This run uses the IHP SG13G2 PDK with a modified .lib file. The gates' delay, capacitance and power values were changed, so the results differ from those of the original IHP SG13G2. The other PDK files (.lef, .gds, wire RC) are unchanged.

File: src/rtl/audio_seq_pkg.sv
// Shared types and register map for the audio write sequencer.
package audio_seq_pkg;

    localparam int ADDR_W = 5;
    localparam int DATA_W = 8;
    localparam int WAIT_W = ADDR_W + DATA_W;

    typedef enum logic [1:0] {
        OP_WRITE = 2'd0,
        OP_WAIT  = 2'd1,
        OP_MARK  = 2'd2,
        OP_NOP   = 2'd3
    } op_e;

    typedef struct packed {
        op_e               op;
        logic [ADDR_W-1:0] addr;
        logic [DATA_W-1:0] data;
    } cmd_t;

    typedef enum logic [1:0] {
        ST_IDLE    = 2'd0,
        ST_WR_HOLD = 2'd1,
        ST_WAITING = 2'd2
    } state_e;

    localparam logic [ADDR_W-1:0] V1_FREQ_LO = 5'd0;
    localparam logic [ADDR_W-1:0] V1_FREQ_HI = 5'd1;
    localparam logic [ADDR_W-1:0] V1_CTRL    = 5'd4;
    localparam logic [ADDR_W-1:0] V1_AD      = 5'd5;
    localparam logic [ADDR_W-1:0] V1_SR      = 5'd6;
    localparam logic [ADDR_W-1:0] MODE_VOL   = 5'd24;

    // A WAIT reuses both payload fields as one strobe count.
    function automatic logic [WAIT_W-1:0] wait_count(input cmd_t c);
        return {c.addr, c.data};
    endfunction

endpackage

File: src/rtl/sync_fifo.sv
// Single-clock FIFO, head visible combinationally; registered level/full/empty, 1-cycle push-to-pop.
// Pushes while full are dropped; flush empties it in one cycle and wins over a same-cycle push or pop.
module sync_fifo #(
    parameter  int WIDTH = 8,
    parameter  int DEPTH = 16,
    localparam int AW    = $clog2(DEPTH)
) (
    input  logic             clk_i,
    input  logic             rst_i,
    input  logic             flush_i,
    input  logic             push_i,
    input  logic [WIDTH-1:0] wr_dat_i,
    input  logic             pop_i,
    output logic [WIDTH-1:0] rd_dat_o,
    output logic             full_o,
    output logic             empty_o,
    output logic             empty_nxt_o,
    output logic [AW:0]      level_o
);

    logic [WIDTH-1:0] mem_q [DEPTH];
    logic [AW-1:0]    wr_ptr_q, wr_ptr_d, rd_ptr_q, rd_ptr_d;
    logic [AW:0]      count_q, count_d;
    logic             full_q, full_d, empty_q, empty_d;
    logic             do_push, do_pop;

    assign do_push = push_i & ~full_q & ~flush_i;
    assign do_pop  = pop_i & ~empty_q & ~flush_i;

    always_comb begin
        wr_ptr_d = wr_ptr_q;
        rd_ptr_d = rd_ptr_q;
        count_d  = count_q;
        if (flush_i) begin
            wr_ptr_d = '0;
            rd_ptr_d = '0;
            count_d  = '0;
        end else begin
            if (do_push) wr_ptr_d = wr_ptr_q + AW'(1);
            if (do_pop)  rd_ptr_d = rd_ptr_q + AW'(1);
            case ({do_push, do_pop})
                2'b10:   count_d = count_q + (AW+1)'(1);
                2'b01:   count_d = count_q - (AW+1)'(1);
                default: count_d = count_q;
            endcase
        end
        full_d  = (count_d == (AW+1)'(DEPTH));
        empty_d = (count_d == '0);
    end

    always_ff @(posedge clk_i or posedge rst_i) begin
        if (rst_i) begin
            wr_ptr_q <= '0;
            rd_ptr_q <= '0;
            count_q  <= '0;
            full_q   <= 1'b0;
            empty_q  <= 1'b1;
        end else begin
            wr_ptr_q <= wr_ptr_d;
            rd_ptr_q <= rd_ptr_d;
            count_q  <= count_d;
            full_q   <= full_d;
            empty_q  <= empty_d;
        end
    end

    always_ff @(posedge clk_i) begin
        if (do_push) mem_q[wr_ptr_q] <= wr_dat_i;
    end

    assign rd_dat_o    = mem_q[rd_ptr_q];
    assign full_o      = full_q;
    assign empty_o     = empty_q;
    assign empty_nxt_o = empty_d;
    assign level_o     = count_q;

endmodule

File: src/rtl/audio_write_sequencer.sv
// Queued register-write engine: WRITE reaches the bus one cycle after pop and is held until one cpu_en strobe samples it.
// Host backpressure is cmd_ready_o (FIFO not full); WAIT stalls the queue for n strobes, flush drops it.
module audio_write_sequencer
    import audio_seq_pkg::*;
#(
    parameter  int DEPTH = 16,
    localparam int LW    = $clog2(DEPTH) + 1
) (
    input  logic              clk8_i,
    input  logic              reset_i,
    input  logic              cpu_en_i,
    input  logic              cmd_valid_i,
    output logic              cmd_ready_o,
    input  logic [1:0]        cmd_op_i,
    input  logic [ADDR_W-1:0] cmd_addr_i,
    input  logic [DATA_W-1:0] cmd_data_i,
    input  logic              flush_i,
    output logic              rw_no,
    output logic [ADDR_W-1:0] addr_o,
    output logic [DATA_W-1:0] data_o,
    output logic              mark_o,
    output logic [DATA_W-1:0] mark_tag_o,
    output logic              busy_o,
    output logic [LW-1:0]     level_o
);

    state_e            state_q, state_d;
    logic [WAIT_W-1:0] cnt_q, cnt_d;
    logic              rw_no_q, rw_no_d, mark_q, mark_d, busy_q, busy_d;
    logic [ADDR_W-1:0] addr_q, addr_d;
    logic [DATA_W-1:0] data_q, data_d, tag_q, tag_d;

    cmd_t cmd_in, head;
    logic fifo_full, fifo_empty, fifo_empty_nxt, pop;

    assign cmd_in = cmd_t'({cmd_op_i, cmd_addr_i, cmd_data_i});
    // The queue only advances from IDLE, and never in a flush cycle.
    assign pop    = (state_q == ST_IDLE) & ~fifo_empty & ~flush_i;

    sync_fifo #(
        .WIDTH ($bits(cmd_t)),
        .DEPTH (DEPTH)
    ) u_fifo (
        .clk_i       (clk8_i),
        .rst_i       (reset_i),
        .flush_i     (flush_i),
        .push_i      (cmd_valid_i & cmd_ready_o),
        .wr_dat_i    (cmd_in),
        .pop_i       (pop),
        .rd_dat_o    (head),
        .full_o      (fifo_full),
        .empty_o     (fifo_empty),
        .empty_nxt_o (fifo_empty_nxt),
        .level_o     (level_o)
    );

    always_ff @(posedge clk8_i or posedge reset_i) begin
        if (reset_i) begin
            state_q <= ST_IDLE;
            cnt_q   <= '0;
            rw_no_q <= 1'b1;
            addr_q  <= '0;
            data_q  <= '0;
            mark_q  <= 1'b0;
            tag_q   <= '0;
            busy_q  <= 1'b0;
        end else begin
            state_q <= state_d;
            cnt_q   <= cnt_d;
            rw_no_q <= rw_no_d;
            addr_q  <= addr_d;
            data_q  <= data_d;
            mark_q  <= mark_d;
            tag_q   <= tag_d;
            busy_q  <= busy_d;
        end
    end

    always_comb begin
        state_d = state_q;
        cnt_d   = cnt_q;
        case (state_q)
            ST_IDLE: begin
                if (pop) begin
                    case (head.op)
                        OP_WRITE: state_d = ST_WR_HOLD;
                        OP_WAIT: begin
                            if (wait_count(head) != '0) begin
                                cnt_d   = wait_count(head);
                                state_d = ST_WAITING;
                            end
                        end
                        default: state_d = ST_IDLE;
                    endcase
                end
            end
            // Flush deliberately does not abort a held write.
            ST_WR_HOLD: begin
                if (cpu_en_i) state_d = ST_IDLE;
            end
            ST_WAITING: begin
                if (flush_i) begin
                    cnt_d   = '0;
                    state_d = ST_IDLE;
                end else if (cpu_en_i && cnt_q != '0) begin
                    cnt_d = cnt_q - WAIT_W'(1);
                    if (cnt_q == WAIT_W'(1)) state_d = ST_IDLE;
                end
            end
            default: state_d = ST_IDLE;
        endcase
    end

    always_comb begin
        rw_no_d = rw_no_q;
        addr_d  = addr_q;
        data_d  = data_q;
        mark_d  = 1'b0;
        tag_d   = tag_q;
        if (pop && head.op == OP_WRITE) begin
            addr_d  = head.addr;
            data_d  = head.data;
            rw_no_d = 1'b0;
        end else if (pop && head.op == OP_MARK) begin
            mark_d = 1'b1;
            tag_d  = head.data;
        end else if (state_q == ST_WR_HOLD && cpu_en_i) begin
            rw_no_d = 1'b1;
        end
        busy_d = (state_d != ST_IDLE) | ~fifo_empty_nxt;
    end

    assign cmd_ready_o = ~fifo_full;
    assign rw_no       = rw_no_q;
    assign addr_o      = addr_q;
    assign data_o      = data_q;
    assign mark_o      = mark_q;
    assign mark_tag_o  = tag_q;
    assign busy_o      = busy_q;

endmodule

File: config.mk
export PLATFORM = ihp-sg13g2
export DESIGN_NAME = audio_write_sequencer
export DESIGN_NICKNAME = d
export VERILOG_FILES = /design/src/rtl/audio_seq_pkg.sv /design/src/rtl/sync_fifo.sv /design/src/rtl/audio_write_sequencer.sv
export SDC_FILE = /design/constraint.sdc
export NUM_CORES = 1
export LEC_CHECK = 0
export BUFFER_PORTS_ARGS = -buffer_cell sg13g2_buf_2
export CORE_MARGIN = 20
export CORE_UTILIZATION = 35
export DETAILED_ROUTE_END_ITERATION = 8
export GPL_TIMING_DRIVEN = 0
export LIB_FILES = /design/modified/sg13g2_stdcell_typ_1p20V_25C.lib
export MAX_ROUTING_LAYER = Metal4
export SLEW_MARGIN = 20
export SYNTH_ARGS = -nofsm -noshare
export SYNTH_HDL_FRONTEND = slang
export SYNTH_SLANG_ARGS = --single-unit
export TNS_END_PERCENT = 20
File: constraint.sdc
create_clock -name clk8_i -period 2.5 [get_ports clk8_i]
set_input_delay 0.5 -clock clk8_i [delete_from_list [all_inputs] [get_ports clk8_i]]
set_output_delay 0.5 -clock clk8_i [all_outputs]
set_load 0.01 [all_outputs]
File: ihp-sg13g2_excerpts/config.mk
# Excerpt of ihp-sg13g2/config.mk
# A value set with ?= is a default, which the design's own settings replace.
export DONT_USE_CELLS += \
sg13g2_lgcp_1 \
sg13g2_sighold \
sg13g2_slgcp_1 \
sg13g2_dfrbp_2
export IO_PLACER_V ?= Metal2
export IO_PLACER_H ?= Metal3
export CORE_MARGIN ?= 17.5
export PLACE_DENSITY ?= 0.65
export MIN_ROUTING_LAYER    ?= Metal2
export MAX_ROUTING_LAYER    ?= Metal5
File: ihp-sg13g2_excerpts/tech.lef
# Excerpt of ihp-sg13g2/lef/sg13g2_tech.lef
LAYER Metal2
  TYPE ROUTING ;
  DIRECTION VERTICAL ;
  PITCH 0.48 ;
  WIDTH 0.20 ;
END Metal2
LAYER Metal3
  TYPE ROUTING ;
  DIRECTION HORIZONTAL ;
  PITCH 0.42 ;
  WIDTH 0.20 ;
END Metal3
LAYER Metal4
  TYPE ROUTING ;
  DIRECTION VERTICAL ;
  PITCH 0.48 ;
  WIDTH 0.20 ;
END Metal4
LAYER Metal5
  TYPE ROUTING ;
  DIRECTION HORIZONTAL ;
  PITCH 0.42 ;
  WIDTH 0.20 ;
END Metal5
# Excerpt of ihp-sg13g2/lef/sg13g2_stdcell.lef
SITE CoreSite
  CLASS CORE ;
  SIZE 0.48 BY 3.78 ;
END CoreSite
File: ihp-sg13g2_excerpts/setRC.tcl
# Excerpt of ihp-sg13g2/setRC.tcl
# kohm/um and pF/um, for estimates until the routed wires are extracted.
set_layer_rc -layer Metal2 -resistance 2.53519E-03 -capacitance 1.69121E-04
set_layer_rc -layer Metal3 -resistance 1.54329E-03 -capacitance 1.82832E-04
set_layer_rc -layer Metal4 -resistance 6.31424E-04 -capacitance 1.66454E-04
set_layer_rc -layer Metal5 -resistance 6.84051E-04 -capacitance 8.57431E-05
set_wire_rc -signal -resistance 2.07259E-03 -capacitance 1.73072E-04
set_wire_rc -clock -resistance 2.48603E-03 -capacitance 1.44812E-04
File: ihp-sg13g2_excerpts/modified/cells.lib
/* modified .lib: these are not the original PDK's values */
/* Excerpt of the modified library that the flow read. Cells: for some kinds of gate, the type with
   the most instances after synthesis of run 1. Some cells of the worst setup path after synthesis
   of run 1 are included. Delay tables are given for some arcs of that path, cut to the rows and
   columns near its slews and loads. The other tables are samples, cut to their first index points.
   Other cells, attributes and tables are omitted. */
/* /design/modified/sg13g2_stdcell_typ_1p20V_25C.lib (modified) */
library (sg13g2_stdcell_typ_1p20V_25C) {
  delay_model : table_lookup;
  capacitive_load_unit (1,pf);
  leakage_power_unit : "1pW";
  time_unit : "1ns";
  voltage_unit : "1V";
  nom_voltage : 1.2;
  power_lut_template (POWER_7x7ds1) {
    variable_1 : input_transition_time;
    variable_2 : total_output_net_capacitance;
  }
  lu_table_template (TIMING_DELAY_7x7ds1) {
    variable_1 : input_net_transition;
    variable_2 : total_output_net_capacitance;
  }
  power_lut_template (passive_POWER_7x1ds1) {
    variable_1 : input_transition_time;
  }
  cell (sg13g2_a22oi_1) {
    area : 10.8486;
    cell_leakage_power : 173.581;
    pin (Y) {
      direction : "output";
      function : "!((A1*A2)+(B1*B2))";
      timing () {
        related_pin : "A1";
        timing_sense : negative_unate;
        timing_type : combinational;
        cell_rise (TIMING_DELAY_7x7ds1) {
          index_1 ("0.0186, 0.0966");
          index_2 ("0.001, 0.0234, 0.039");
          values ( \
            "0.0519123, 0.178128, 0.264711", \
            "0.0787469, 0.210102, 0.297043" \
          );
        }
      }
    }
    pin (A1) {
      direction : "input";
      capacitance : 0.00304154;
    }
    pin (A2) {
      direction : "input";
      capacitance : 0.00303378;
    }
    pin (B1) {
      direction : "input";
      capacitance : 0.00297711;
    }
    pin (B2) {
      direction : "input";
      capacitance : 0.00295508;
    }
  }
  cell (sg13g2_and2_1) {
    area : 9.072;
    cell_leakage_power : 211.919;
    pin (X) {
      direction : "output";
      function : "(A*B)";
    }
    pin (A) {
      direction : "input";
      capacitance : 0.0030765;
    }
    pin (B) {
      direction : "input";
      capacitance : 0.00306871;
    }
  }
  cell (sg13g2_and3_1) {
    area : 12.7008;
    pin (X) {
      direction : "output";
      function : "(A*B*C)";
      timing () {
        related_pin : "C";
        timing_sense : positive_unate;
        timing_type : combinational;
        cell_fall (TIMING_DELAY_7x7ds1) {
          index_1 ("0.0186, 0.0966");
          index_2 ("0.001, 0.0234, 0.039");
          values ( \
            "0.0421661, 0.0779629, 0.0995319", \
            "0.0656348, 0.10187, 0.123523" \
          );
        }
      }
    }
    pin (A) {
      direction : "input";
      capacitance : 0.00306822;
    }
    pin (B) {
      direction : "input";
      capacitance : 0.00304244;
    }
    pin (C) {
      direction : "input";
      capacitance : 0.0030522;
    }
  }
  cell (sg13g2_buf_1) {
    area : 7.2576;
    cell_leakage_power : 131.277;
    pin (X) {
      direction : "output";
      function : "A";
      internal_power () {
        related_pin : "A";
        rise_power (POWER_7x7ds1) {
          index_1 ("0.0186, 0.0966, 0.174");
          index_2 ("0.001, 0.0234, 0.039");
          values ( \
            "0.00485726, 0.00520576, 0.00519681", \
            "0.00462659, 0.00491224, 0.00497752", \
            "0.00465888, 0.00486843, 0.00487576" \
          );
        }
      }
    }
    pin (A) {
      direction : "input";
      capacitance : 0.00237656;
    }
  }
  cell (sg13g2_buf_8) {
    area : 23.5872;
    pin (X) {
      direction : "output";
      function : "A";
      timing () {
        related_pin : "A";
        timing_sense : positive_unate;
        timing_type : combinational;
        cell_fall (TIMING_DELAY_7x7ds1) {
          index_1 ("0.0186, 0.0966, 0.174");
          index_2 ("0.001, 0.1872");
          values ( \
            "0.0371941, 0.0758646", \
            "0.0591168, 0.0985011", \
            "0.0737128, 0.114374" \
          );
        }
      }
    }
    pin (A) {
      direction : "input";
      capacitance : 0.00899407;
    }
  }
  cell (sg13g2_dfrbpq_1) {
    area : 48.9888;
    cell_leakage_power : 423.728;
    pin (Q) {
      direction : "output";
      function : "IQ";
      timing () {
        related_pin : "CLK";
        timing_sense : non_unate;
        timing_type : rising_edge;
        cell_rise (TIMING_DELAY_7x7ds1) {
          index_1 ("0.0186, 0.0966");
          index_2 ("0.001, 0.0234");
          values ( \
            "0.171943, 0.243712", \
            "0.213271, 0.285672" \
          );
        }
      }
    }
    pin (CLK) {
      direction : "input";
      capacitance : 0.00290816;
      internal_power () {
        rise_power (passive_POWER_7x1ds1) {
          index_1 ("0.0186, 0.0966");
          values ( \
            "0.0142504, 0.013752" \
          );
        }
      }
    }
    pin (D) {
      direction : "input";
      capacitance : 0.0014906;
    }
    pin (RESET_B) {
      direction : "input";
      capacitance : 0.00534099;
    }
    ff (IQ,IQN) {
      clear : "RESET_B'";
      clocked_on : "CLK";
      next_state : "D";
    }
  }
  cell (sg13g2_inv_1) {
    area : 5.4432;
    cell_leakage_power : 76.8639;
    pin (Y) {
      direction : "output";
      function : "!(A)";
      timing () {
        related_pin : "A";
        timing_sense : negative_unate;
        timing_type : combinational;
        cell_rise (TIMING_DELAY_7x7ds1) {
          index_1 ("0.0186, 0.0966");
          index_2 ("0.001, 0.0234");
          values ( \
            "0.013984, 0.0577299", \
            "0.0270867, 0.0866177" \
          );
        }
      }
    }
    pin (A) {
      direction : "input";
      capacitance : 0.00355564;
    }
  }
  cell (sg13g2_mux2_1) {
    area : 18.144;
    cell_leakage_power : 268.51;
    pin (X) {
      direction : "output";
      function : "(!S*A0)+(S*A1)";
      timing () {
        related_pin : "A0";
        timing_sense : positive_unate;
        timing_type : combinational;
        cell_rise (TIMING_DELAY_7x7ds1) {
          index_1 ("0.0186, 0.0966");
          index_2 ("0.001, 0.0234");
          values ( \
            "0.0474351, 0.0898365", \
            "0.068758, 0.111359" \
          );
        }
      }
      internal_power () {
        related_pin : "S";
        rise_power (POWER_7x7ds1) {
          index_1 ("0.0186, 0.0966");
          index_2 ("0.001, 0.0234");
          values ( \
            "0.0106198, 0.0110651", \
            "0.010513, 0.0109357" \
          );
        }
      }
    }
    pin (A0) {
      direction : "input";
      capacitance : 0.00244688;
    }
    pin (A1) {
      direction : "input";
      capacitance : 0.00253846;
    }
    pin (S) {
      direction : "input";
      capacitance : 0.00444427;
    }
  }
  cell (sg13g2_nand2_1) {
    area : 7.2576;
    cell_leakage_power : 106.432;
    pin (Y) {
      direction : "output";
      function : "!(A*B)";
    }
    pin (A) {
      direction : "input";
      capacitance : 0.00288593;
    }
    pin (B) {
      direction : "input";
      capacitance : 0.00297812;
    }
  }
  cell (sg13g2_nand4_1) {
    area : 10.8864;
    pin (Y) {
      direction : "output";
      function : "!(A*B*C*D)";
      timing () {
        related_pin : "C";
        timing_sense : negative_unate;
        timing_type : combinational;
        cell_fall (TIMING_DELAY_7x7ds1) {
          index_1 ("0.0186, 0.0966, 0.174");
          index_2 ("0.001, 0.0234");
          values ( \
            "0.084733, 0.275112", \
            "0.112179, 0.307199", \
            "0.131356, 0.335092" \
          );
        }
      }
    }
    pin (A) {
      direction : "input";
      capacitance : 0.00287103;
    }
    pin (B) {
      direction : "input";
      capacitance : 0.00301034;
    }
    pin (C) {
      direction : "input";
      capacitance : 0.00302907;
    }
    pin (D) {
      direction : "input";
      capacitance : 0.00299934;
    }
  }
  cell (sg13g2_nor2_1) {
    area : 7.2576;
    cell_leakage_power : 61.3634;
    pin (Y) {
      direction : "output";
      function : "!(A+B)";
    }
    pin (A) {
      direction : "input";
      capacitance : 0.00316231;
    }
    pin (B) {
      direction : "input";
      capacitance : 0.00303582;
    }
  }
  cell (sg13g2_nor2_2) {
    area : 10.8864;
    pin (Y) {
      direction : "output";
      function : "!(A+B)";
      timing () {
        related_pin : "A";
        timing_sense : negative_unate;
        timing_type : combinational;
        cell_rise (TIMING_DELAY_7x7ds1) {
          index_1 ("0.0186, 0.0966");
          index_2 ("0.001, 0.0234");
          values ( \
            "0.0382128, 0.103017", \
            "0.0608463, 0.132791" \
          );
        }
      }
    }
    pin (A) {
      direction : "input";
      capacitance : 0.00603545;
    }
    pin (B) {
      direction : "input";
      capacitance : 0.00582849;
    }
  }
  cell (sg13g2_o21ai_1) {
    area : 9.072;
    cell_leakage_power : 92.4472;
    pin (Y) {
      direction : "output";
      function : "!((A1+A2)*B1)";
      timing () {
        related_pin : "A1";
        timing_sense : negative_unate;
        timing_type : combinational;
        cell_rise (TIMING_DELAY_7x7ds1) {
          index_1 ("0.0186, 0.0966, 0.174");
          index_2 ("0.001, 0.0234, 0.039");
          values ( \
            "0.0521364, 0.174429, 0.258168", \
            "0.0743717, 0.199705, 0.283664", \
            "0.0888295, 0.221337, 0.305603" \
          );
        }
      }
    }
    pin (A1) {
      direction : "input";
      capacitance : 0.00377614;
    }
    pin (A2) {
      direction : "input";
      capacitance : 0.00374147;
    }
    pin (B1) {
      direction : "input";
      capacitance : 0.00359479;
    }
  }
  cell (sg13g2_or2_1) {
    area : 9.072;
    cell_leakage_power : 136.725;
    pin (X) {
      direction : "output";
      function : "(A+B)";
    }
    pin (A) {
      direction : "input";
      capacitance : 0.00293781;
    }
    pin (B) {
      direction : "input";
      capacitance : 0.00273357;
    }
  }
  cell (sg13g2_or4_1) {
    area : 14.5152;
    pin (X) {
      direction : "output";
      function : "(A+B+C+D)";
      timing () {
        related_pin : "D";
        timing_sense : positive_unate;
        timing_type : combinational;
        cell_fall (TIMING_DELAY_7x7ds1) {
          index_1 ("0.174, 0.3294");
          index_2 ("0.001, 0.0234");
          values ( \
            "0.11814, 0.172374", \
            "0.141836, 0.197045" \
          );
        }
      }
    }
    pin (A) {
      direction : "input";
      capacitance : 0.00307954;
    }
    pin (B) {
      direction : "input";
      capacitance : 0.00297161;
    }
    pin (C) {
      direction : "input";
      capacitance : 0.00293262;
    }
    pin (D) {
      direction : "input";
      capacitance : 0.00283493;
    }
  }
  cell (sg13g2_tiehi) {
    area : 7.2576;
    cell_leakage_power : 64.4534;
    pin (L_HI) {
      direction : "output";
      function : "1";
    }
  }
  cell (sg13g2_xnor2_1) {
    area : 14.5152;
    cell_leakage_power : 185.029;
    pin (Y) {
      direction : "output";
      function : "!(A^B)";
      timing () {
        related_pin : "A";
        timing_sense : non_unate;
        timing_type : combinational;
        cell_rise (TIMING_DELAY_7x7ds1) {
          index_1 ("0.0186, 0.0966, 0.174");
          index_2 ("0.001, 0.0234, 0.039");
          values ( \
            "0.0505884, 0.173366, 0.257003", \
            "0.0762022, 0.203282, 0.287257", \
            "0.0921139, 0.229121, 0.313822" \
          );
        }
      }
    }
    pin (A) {
      direction : "input";
      capacitance : 0.00539692;
    }
    pin (B) {
      direction : "input";
      capacitance : 0.00488478;
    }
  }
}
The following results are with the modified .lib, not the original.
# Use of the excerpt's cells after synthesis of run 1

Cells by type:

| library cell     | number | area of all instances (sq um) |
|---|---|---|
| dfrbpq_1         | 294    | 14402.7 |
| mux2_1           | 286    | 5189.2 |
| buf_1            | 70     | 508.0 |
| o21ai_1          | 49     | 444.5 |
| nor2_1           | 42     | 304.8 |
| nand2_1          | 24     | 174.2 |
| inv_1            | 16     | 87.1 |
| a22oi_1          | 13     | 141.0 |
| or2_1            | 9      | 81.6 |
| xnor2_1          | 7      | 101.6 |
| nand4_1          | 7      | 76.2 |
| and2_1           | 7      | 63.5 |
| buf_8            | 2      | 47.2 |
| or4_1            | 2      | 29.0 |
| and3_1           | 2      | 25.4 |
| nor2_2           | 1      | 10.9 |
| tiehi            | 1      | 7.3 |
| other types (19) | 156    | 3293.1 |
| total            | 988    | 24987.4 |

# Cell delays on the worst setup path before layout of run 1

No wires, ideal clock.

Path type: input port to flip-flop
Arrival at the input port: 0.5000 ns

Arcs:

| library cell | arc     | transitions  | input slew (ns) | fanout | output load (pF) | arc delay (ns) | arrival at the output (ns) |
|---|---|---|---|---|---|---|---|
| buf_8        | A to X  | fall to fall | 0.0000          | 7      | 0.0275           | 0.0374         | 0.5374 |
| nor2_2       | A to Y  | fall to rise | 0.0149          | 5      | 0.0152           | 0.0779         | 0.6154 |
| nand4_1      | D to Y  | rise to fall | 0.0810          | 4      | 0.0138           | 0.2214         | 0.8367 |
| or4_1        | D to X  | fall to fall | 0.1992          | 2      | 0.0059           | 0.1340         | 0.9707 |
| and3_1       | C to X  | fall to fall | 0.0333          | 1      | 0.0037           | 0.0509         | 1.0215 |
| o21ai_1      | A1 to Y | fall to rise | 0.0162          | 2      | 0.0068           | 0.0829         | 1.1044 |
| nand4_1      | C to Y  | rise to fall | 0.0825          | 2      | 0.0045           | 0.1372         | 1.2416 |
| nor2_1       | B to Y  | fall to rise | 0.0987          | 1      | 0.0031           | 0.0701         | 1.3117 |
| nand3_1      | C to Y  | rise to fall | 0.0581          | 1      | 0.0015           | 0.0784         | 1.3901 |

Arrival time: 1.3901 ns
Data required time: 2.3556 ns
Path slack: 0.9655 ns

The following results are with the modified .lib, not the original.
==> metrics, run 1 <==
Metal2 WL=24,500 um; status=finished, final reports clean; worst min path class=flip-flop to flip-flop; H-tree Lvls=3; dpl hpwl=38,400 um; min cycle time layout=2.32 ns; vias in the first global route=9,351; # port buffers=33; Synth Register Bits=294; Synth Flop Type=dfrbpq_1; die area=between 90,000 and 100,000 um^2; first-pass GRT wire length=74,000 um; clock insertion delay at the later pin of the skew report=between 0.15 and 0.2 ns; total grt overflow=0; n_taps=0; Cell Chain, Critical Path=buf_2 > buf_4 > buf_1 > buf_4 > buf_1 > buf_2 > buf_2 > buf_1 > buf_2 > mux2_1 > nor3_1 > or2_1 > and4_1 > and4_1 > buf_2 > buf_8 > buf_1 > o21ai_1 > o21ai_1; Post-CTS Setup Bufs=0; sequential area share after synthesis=0.576; 1st-pass router iterations=4; DRC=0; CP peak stage delay=roughly 0.20 ns; Slew Limit Fails=0; Worst Path Required=2.52 ns; CP startpoint kind=flip-flop; Area Overhead vs Synth=18.3%; LEAKAGE=just under 3000 nW; Slowest cell on crit path=dfrbpq_1; Ports=50; fmax=approximately 0.43 GHz; Routed WL per cell=roughly 37 um; fill count=between 4,000 and 5,000; routed wl Metal3=25,500 um; CP arrival=between 2 and 2.5 ns; die height=a little over 300 um; Layout Skew=around 0.0066 ns; Gate Count Post-Synth=988; Crit Path Category=flip-flop to flip-flop; power density over cell area=around 570 nW/um^2; Rel. slew slack=0.819; WHS=about 0.29 ns; vias per cell=6.15; share of layout cells above drive strength 1=0.0893; CTS buffer count=between 40 and 50; crit-path most repeated cell=buf_2; setup tns final=0 ns; syn_area_per_cell=25.3 um^2; post-synth cell types=36; top layer in use=Metal4; die width=307 um; cts hold-fix bufs=0; CTS max path bufs=3; final setup violation count=0; TritonCTS sink count=between 200 and 300; Hold Vio Cnt, Final=0; initial antenna violation count=0; max-fanout violation count=0; Antenna Nets Post-Route=0; WL final=between 50,000 and 60,000 um; Reg clk slew, reported paths=around 0.01 ns; # Max-Cap Violations=0; Metal4 Routed Length=around 480 um; GRT Total Usage=0.0967; nets@finish=roughly 1,400; DRT iter0 DRCs=just over 400; Slew @ Worst Pin=0.454 ns; largest net degree at the start of global routing=9; CP max FO=8; Final GP Congestion=between 0.5 and 0.6; Core Footprint=about 70,000 um^2; Via Count=approximately 8,500; TritonCTS clock tree=done; Rows=69; Synth warnings=1; VDD IR-drop max=approximately 6.6 mV; # diodes=0; RSZ-0062 raised after global routing=no; Root Buffer Master=buf_8; Mapped Area=approximately 25,000 um^2; period utilization=0.929; Critical Path End Type=flip-flop; initial core utilization=0.359
[final cells by class]
type                       count  area, um^2  area share
multi-input combinational    587        9750       0.330
timing repair buffer         101         802      0.0271
clock inverter                 1        7.26    0.000245
inverter                      16        87.1     0.00294
buffer                        90         757      0.0256
clock buffer                  49        2030      0.0685
sequential                   294       14400       0.487
tie                          240        1740      0.0589
[synth_stat cells (11+ instances only)]
library cell / count / area (um^2)
buf_1: 70 / 508
a21oi_1: 11 / 99.8
nand2_1: 24 / 174
o21ai_1: 49 / 445
a22oi_1: 13 / 141
buf_2: 11 / 99.8
mux4_1: 58 / 2210
nor2b_1: 11 / 99.8
inv_1: 16 / 87.1
dfrbpq_1: 294 / 14400
nor2_1: 42 / 305
mux2_1: 286 / 5190
[path summary, 6_finish.rpt]
| kind | startpoint | to | slack (ns) | cells past startpoint |
|---|---|---|---|---|
| max in group asynchronous | reset_i | addr_o[4]$_DFFE_PP0P_ | 1.50 | 5 |
| worst min register to register | u_fifo.mem_q[12][6]$_DFFE_PP_ | u_fifo.mem_q[12][6]$_DFFE_PP_ | 0.29 | 1 |
| worst max-delay path | u_fifo.rd_ptr_q[0]$_DFFE_PP0P_ | cnt_q[4]$_DFFE_PP0P_ | 0.18 | 19 |
| worst min-delay path | u_fifo.mem_q[12][6]$_DFFE_PP_ | u_fifo.mem_q[12][6]$_DFFE_PP_ | 0.29 | 1 |
| worst max register to register | u_fifo.rd_ptr_q[0]$_DFFE_PP0P_ | cnt_q[4]$_DFFE_PP0P_ | 0.18 | 19 |
| min in group asynchronous | reset_i | u_fifo.level_o[3]$_DFF_PP0_ | 0.62 | 3 |
[metal layers]
metal / up-vias / global-route usage
Metal1: 4412 / -
Metal2: 3992 / 0.155
Metal3: 68 / 0.127
Metal4: 0 / 0.000363
Metal5: - / -
[state kept, by name, indices dropped and copies added, names as in the netlist]
signal / cells
addr_o: 5
busy_o: 1
cnt_q: 13
data_o: 8
mark_o: 1
mark_tag_o: 8
rw_no: 1
state_q: 2
u_fifo.empty_o: 1
u_fifo.full_o: 1
u_fifo.level_o: 5
u_fifo.mem_q: 240
u_fifo.rd_ptr_q: 4
u_fifo.wr_ptr_q: 4
[layout by cell type (no fill, tap or decap), drive strengths merged]
cell and n:
dfrbpq 294, mux2 286, tiehi 240, buf 240
mux4 58, o21ai 49, nor2 43, nand2 25
inv 17, nor3 14, a22oi 13, nor2b 12
nand2b 12, a21oi 11, nand3 10, or2 9
and2 7, nand4 7, xnor2 7, nor4 5
or3 4, a21o 4, xor2 3, and4 3
or4 2, and3 2, nand3b 1
[logic make-up after synthesis]
family / count (synthesis) / share of synthesized area
buffers and inverters: 106 / 0.0338
and+or+nand+nor: 156 / 0.0582
muxes: 344 / 0.296
other: 1 / 0.000290
DFF: 294 / 0.576
xor gates and xnor gates: 10 / 0.00581
AOI/OAI and AO/OA: 77 / 0.0295
[critical path, delay by kind of cell, from the launching register on]
kind	cells	cell delay, ns
flip-flops	1	0.20
AND/OR/NAND/NOR	4	0.34
buffers and inverters	12	1.35
AO/OA/AOI/OAI	2	0.11
multiplexers	1	0.16
[what timing repair did]
item / CTS / global route
endpoints found under the hold margin: 0 / 0
setup endpoints to repair: 17 / 16
gates resized for setup: 1 / 6
cloned: 0 / 0
[power breakdown]
group / switching, mW / internal (mW)
sequential: 0.266 / 9.65
clock: 1.44 / 2.21
combinational: 1.48 / 1.79
[per-stage QoR]
| stage | power (mW) | cell area (um^2) | instances | utilization | setup slack, ns |
|---|---|---|---|---|---|
| after global routing | 17.4 | 29600 | 1378 | 0.425 | 0.0329 |
| after CTS | 16.9 | 29600 | 1378 | 0.425 | 0.0126 |
| after detailed placement | 13.2 | 27500 | 1328 | 0.395 | -0.0807 |
| after global placement | 13.1 | 27000 | 1260 | 0.388 | 0.559 |
| after floorplan | 12.2 | 26700 | 1227 | - | 0.965 |
| final | 16.8 | 29600 | 1378 | 0.425 | 0.177 |
No activity file was read; power rests on OpenSTA's default activity.
==> run 2: changes to the inputs <==
--- a/config.mk
+++ b/config.mk
@@ -12,6 +12,7 @@
 export GPL_TIMING_DRIVEN = 0
 export LIB_FILES = /design/modified/sg13g2_stdcell_typ_1p20V_25C.lib
 export MAX_ROUTING_LAYER = Metal4
+export REMOVE_ABC_BUFFERS = 1
 export SLEW_MARGIN = 20
 export SYNTH_ARGS = -nofsm -noshare
 export SYNTH_HDL_FRONTEND = slang
The following results are with the modified .lib, not the original.
==> run 2 against run 1 <==
Against the previous run: total power fell by 1.2%; utilization down 0.43 points; first-iteration DRC count decreased by 17%; combinational power down 7.0%; clock power is essentially flat; critical endpoint is now busy_o$_DFF_PP0_; highest routed layer unchanged.
==> metrics, run 2 (same netlist as run 1, synthesis figures left out) <==
Hold Vio Cnt, Final=0 (unchanged); Top delay family on crit path=simple AND/OR/NAND/NOR gates; Slowest cell on crit path=nor4_1; H-tree Lvls=3 (unchanged); dpl hpwl=34,900 um (-9.2%); Antenna Nets Post-Route=0 (unchanged); CP startpoint=u_fifo.rd_ptr_q[1]$_DFFE_PP0P_; commonest non-fill, non-tap cell in the layout=dfrbpq_1; n_taps=0 (unchanged); initial core utilization=0.359 (unchanged); TritonCTS sink count=294 (unchanged); nets@finish=1,368 (-2.0%); Core Footprint=69,600 um^2 (unchanged); Rel. slew slack=0.833 (+0.0144); CTS buffer count=46 (unchanged); Routed WL per cell=35.4 um (-3.2%); crit-path most repeated cell=buf_1; fmax=0.511 GHz (+19%); LEAKAGE=2980 nW (+0.98%); vias per cell=6.18 (+0.59%); fin util=0.421 (-0.00433); Slew @ Worst Pin=0.418 ns (-0.0362 ns); Reg clk slew, reported paths=0.01 ns (about the same); CP max FO=8 (unchanged); RR Startpoint=u_fifo.rd_ptr_q[1]$_DFFE_PP0P_; WL final=47,800 um (-5.2%); min cycle time layout=1.96 ns (-0.367 ns); DP Area=27,200 um^2 (-1.0%); final setup violation count=0 (unchanged); RSZ-0062 raised after global routing=no; Rows=69 (unchanged); DRT iter0 DRCs=337 (-17%); worst min path class=flip-flop to flip-flop; GRT Total Usage=0.0909 (-0.00589); Crit Path Category=flip-flop to flip-flop; power density over cell area=568 nW/um^2 (-0.22%); Root Buffer Master=buf_8; first-pass GRT wire length=70,600 um (-4.6%); max reg flops=240 (unchanged); Cell Chain, Critical Path=buf_1 > buf_1 > buf_1 > buf_1 > mux4_1 > mux2_1 > nand2_1 > o21ai_1 > nor4_1 > nand3_1 > o21ai_1 > nand3_1; # Max-Cap Violations=0 (unchanged); Via Count=8,349 (-1.5%); CTS max path bufs=3 (unchanged); CP peak stage delay=0.25 ns (+0.05 ns); Final GP Congestion=0.566 (-1.4%); largest register by flop count=u_fifo.mem_q; die width=307 um (unchanged); die area=94,400 um^2 (unchanged); initial antenna violation count=0 (unchanged); Ports=50 (unchanged); vias in the first global route=9,078 (-2.9%); CP startpoint kind=flip-flop; post-CTS sizing=0 (-1); Worst Path Required=2.52 ns (about the same); Critical Path End Type=flip-flop; share of layout cells above drive strength 1=0.0830 (-0.00630); period utilization=0.783 (-0.147); die height=307 um (unchanged); Post-CTS Setup Bufs=0 (unchanged); largest net degree at the start of global routing=9 (unchanged); post-route cell area=29,300 um^2 (-1.0%); Layout Skew=0.00493 ns (-0.00171 ns); # port buffers=49 (+48%); VDD IR-drop max=6.21 mV (-5.6%); DRC=0 (unchanged); Largest regs=u_fifo.mem_q (240), cnt_q (13); max-fanout violation count=0 (unchanged); WP buf/inv=4 (-8); most frequent cells in the layout=294 x dfrbpq_1, 286 x mux2_1, 240 x tiehi, 114 x buf_1, 58 x mux4_1; setup tns final=0 ns (unchanged); 1st-pass router iterations=4 (unchanged); # diodes=0 (unchanged); TritonCTS clock tree=done; CP arrival=1.98 ns (-0.37 ns); Area Overhead vs Synth=17.1%; cts hold-fix bufs=0 (unchanged); total grt overflow=0 (unchanged); Hold Path Origin=u_fifo.mem_q[13][1]$_DFFE_PP_; status=finished, final reports clean; clock insertion delay at the later pin of the skew report=0.17 ns (about the same); Slew Limit Fails=0 (unchanged)
==> run 2: power by group <==
group          switching (mW)  internal [mW]
logic                    1.31           1.73
clock network            1.43           2.21
registers               0.296           9.65
total                    3.03           13.6
==> run 2: through the flow <==
step / total power, mW / hold WS, ns / instances / setup slack [ns]
2_1_floorplan: 12.4 / 0.274 / 1137 / -0.277
3_3_place_gp: 13.4 / 0.282 / 1186 / -1.43
3_5_place_dp: 13.0 / 0.282 / 1300 / 0.548
4_1_cts: 16.7 / 0.289 / 1350 / 0.541
5_1_grt: 17.1 / 0.291 / 1350 / 0.374
6_report: 16.6 / 0.286 / 1350 / 0.544
==> run 2: worst register-to-register path: stages, from the launching register on <==
cell	delay [ns]
dfrbpq_1	0.18
buf_1	0.11
buf_1	0.11
buf_1	0.11
buf_1	0.17
mux4_1	0.17
mux2_1	0.07
nand2_1	0.04
o21ai_1	0.20
nor4_1	0.25
nand3_1	0.15
o21ai_1	0.15
nand3_1	0.10
==> run 2: metal layers <==
metal   vias to the layer above  track usage  routed length (um)
Metal3                      143        0.112               22600
Metal1                     4346            -                   -
Metal5                        -            -                   0
Metal4                        0      0.00322                1260
Metal2                     3860        0.152               24000
==> run 2: cell type report <==
| type | instances | area, um^2 |
|---|---|---|
| clock buffer | 49 | 2030 |
| clock inverter | 1 | 7.26 |
| fill | 3967 | 40300 |
| inverter | 16 | 87.1 |
| multi-input combinational | 587 | 9730 |
| sequential | 294 | 14400 |
| tie | 240 | 1740 |
| timing repair buffer | 163 | 1270 |
==> run 2: final timing paths <==
path	endpoint	slack, ns	cells after the start
worst max-delay path	busy_o$_DFF_PP0_	0.54	12
worst min-delay path	u_fifo.mem_q[13][1]$_DFFE_PP_	0.29	1
worst max register to register	busy_o$_DFF_PP0_	0.54	12
worst min register to register	u_fifo.mem_q[13][1]$_DFFE_PP_	0.29	1
max in group asynchronous	u_fifo.full_o$_DFF_PP0_	1.51	5
min in group asynchronous	state_q[1]$_DFF_PP0_	0.66	3
==> run 3: changes to the inputs <==
==> constraint.sdc (replaced) <==
create_clock -name clk8_i -period 1.6 [get_ports clk8_i]
set_input_delay 0.32 -clock clk8_i [delete_from_list [all_inputs] [get_ports clk8_i]]
set_output_delay 0.32 -clock clk8_i [all_outputs]
set_load 0.01 [all_outputs]
The following results are with the modified .lib, not the original.
==> run 3 against run 2 <==
Against the previous run: clock power increased by 56%; utilization increased by 0.51 points; maximum frequency increased by 29%; critical path depth unchanged; via count increased by 1.8%; register-to-register slack got worse by 0.46 ns; global-route usage increased by 0.065 points; hold slack got worse by 0.027 ns; sequential share of layout area decreased by 0.59 points; combinational power increased by 62%; sequential cell count unchanged; clock-buffer cell count unchanged.
==> metrics, run 3 (same netlist as run 1, synthesis figures left out) <==
die area=94,400 um^2 (unchanged); dpl hpwl=34,900 um (unchanged); Root Buffer Master=buf_8; period utilization=0.948 (+0.166); share of layout cells above drive strength 1=0.111 (+0.0280); Combinational Power Share=0.188 (+0.005); multi-input logic area=9780 um^2 (+0.43%); vias per cell=6.16 (-0.34%); Clock power frac=0.217 (-0.002); 1st-pass router iterations=4 (unchanged); max reg flops=240 (unchanged); Worst Path Required=1.63 ns (-0.89 ns); GRT Total Usage=0.0915 (+0.000653); total grt overflow=0 (unchanged); Reg clk slew, reported paths=0.01 ns (about the same); max-fanout violation count=0 (unchanged); fin util=0.426 (+0.00514); Slew @ Worst Pin=0.270 ns (-0.148 ns); n_taps=0 (unchanged); # port buffers=49 (unchanged); Final GP Congestion=0.566 (unchanged); fill count=3,960 (-0.18%); initial core utilization=0.359 (unchanged); CP arrival=1.54 ns (-0.44 ns); TritonCTS sink count=294 (unchanged); RSZ-0062 raised after global routing=yes; Slew Limit Fails=0 (unchanged); commonest non-fill, non-tap cell in the layout=dfrbpq_1; Antenna Nets Post-Route=0 (unchanged); nets@finish=1,397 (+2.1%); Net Sw Frac=0.184 (+0.00142); first-pass GRT wire length=71,100 um (+0.80%); die height=307 um (unchanged); status=finished, final reports clean; fmax=0.659 GHz (+29%); Routed WL per cell=35.0 um (-1.3%); worst min path class=input pin to flip-flop; LEAKAGE=2960 nW (-0.72%); DRT iter0 DRCs=320 (-5.0%); CP max FO=8 (unchanged); Core Footprint=69,600 um^2 (unchanged); largest register by flop count=u_fifo.mem_q; internal power=21.3 mW (+57%); initial antenna violation count=0 (unchanged); most frequent cells in the layout=293 x dfrbpq_1, 286 x mux2_1, 240 x tiehi, 110 x buf_1, 74 x buf_2; Cells after DPL=1,300 (unchanged); clock insertion delay at the later pin of the skew report=0.17 ns (about the same); post-route insts no fill=1,379 (+2.1%); Ports=50 (unchanged); # diodes=0 (unchanged); DRC=0 (unchanged); Switching Power=4.81 mW (+59%); Largest regs=u_fifo.mem_q (240), cnt_q (13); Rel. slew slack=0.892 (+0.0591); # Max-Cap Violations=0 (unchanged); power density over cell area=883 nW/um^2 (+55%); min cycle time layout=1.52 ns (-0.439 ns); Layout Skew=0.00632 ns (+0.00139 ns); Area Overhead vs Synth=18.6%; CP startpoint kind=flip-flop; cts hold-fix bufs=0 (unchanged); Rows=69 (unchanged); Hold Vio Cnt, Final=0 (unchanged); Crit Path Category=flip-flop to flip-flop; H-tree Lvls=3 (unchanged); WL final=48,200 um (+0.80%); die width=307 um (unchanged); sequential power share=0.594 (-0.004); Via Count=8,499 (+1.8%); VDD IR-drop max=13.0 mV (+110%); TritonCTS clock tree=done; Critical Path End Type=flip-flop; CTS max path bufs=3 (unchanged); vias in the first global route=9,174 (+1.1%); largest net degree at the start of global routing=9 (unchanged); FF/Latch Area=14,400 um^2 (about the same); CTS buffer count=46 (unchanged); final setup violation count=0 (unchanged)
==> run 3: changes by cell type in the layout (fill, tap and decap cells not counted), moves of 2 or more <==
cell    before  now
nor2_2       1    3
buf_4        0    8
buf_2       49   74
nor3_2       6    8
nor3_1       8    6
buf_1      114  110
nor2_1      42   40
==> run 3: repair_timing <==
item,in CTS,in global routing
setup buffers,22,7
setup endpoints to repair,15,34
gates resized for setup,25,14
pin swaps,7,5
==> run 3: metal layers <==
layer / GRT usage / wire (um)
Metal3: 0.112 / 22600
Metal5: - / 0
Metal4: 0.00295 / 1210
Metal2: 0.154 / 24400
==> run 3: stage by stage <==
stage                     cell area [um^2]  TNS, ns  total power, mW  setup slack, ns  hold WS [ns]
after global routing                 29600  -0.0318             26.9         -0.00843         0.246
after CTS                            29500        0             26.2           0.0334         0.246
final                                29600        0             26.2           0.0830         0.259
after detailed placement             27200    -5.98             20.4           -0.352         0.282
after floorplan                      26000   -40.43             19.4            -1.18         0.274
after global placement               26400  -174.95             20.0            -2.33         0.282
==> run 3: worst paths after layout <==
check	from	to	slack, ns	cells past startpoint
worst min-delay path	flush_i	u_fifo.rd_ptr_q[3]$_DFFE_PP0P_	0.26	2
min in group asynchronous	reset_i	state_q[0]$_DFF_PP0_	0.47	3
worst max register to register	u_fifo.rd_ptr_q[0]$_DFFE_PP0P_	busy_o$_DFF_PP0_	0.08	12
worst max-delay path	u_fifo.rd_ptr_q[0]$_DFFE_PP0P_	busy_o$_DFF_PP0_	0.08	12
worst min register to register	u_fifo.mem_q[10][5]$_DFFE_PP_	u_fifo.mem_q[10][5]$_DFFE_PP_	0.29	1
max in group asynchronous	reset_i	u_fifo.full_o$_DFF_PP0_	0.80	5
==> run 3: final cells by class <==
class | instances | area share
tie cells | 240 | 0.0588
clock inverters | 1 | 0.000245
repair buffers | 192 | 0.0535
flip-flops and latches | 294 | 0.486
multi-input cells | 587 | 0.330
inverters | 16 | 0.00294
clock buffers | 49 | 0.0684
==> run 3: power groups by stage <==
| stage | Sequential [mW] | Combinational (mW) | Clock (mW) |
|---|---|---|---|
| finish | 15.5 | 4.93 | 5.69 |
| global route | 15.6 | 5.28 | 5.98 |
| CTS | 15.6 | 4.89 | 5.73 |
| detailed placement | 15.6 | 4.76 | 0 |
| global placement | 15.8 | 4.16 | 0 |
| floorplan | 15.8 | 3.65 | 0 |
==> run 3: critical path, cell delays in order, from the launching register on <==
cell	delay [ns]
dfrbpq_2	0.23
buf_2	0.11
buf_2	0.12
buf_1	0.11
mux2_1	0.11
o21ai_1	0.07
or2_1	0.05
a22oi_1	0.11
nor4_2	0.14
nand3_1	0.11
o21ai_1	0.09
buf_2	0.06
nand3_1	0.07
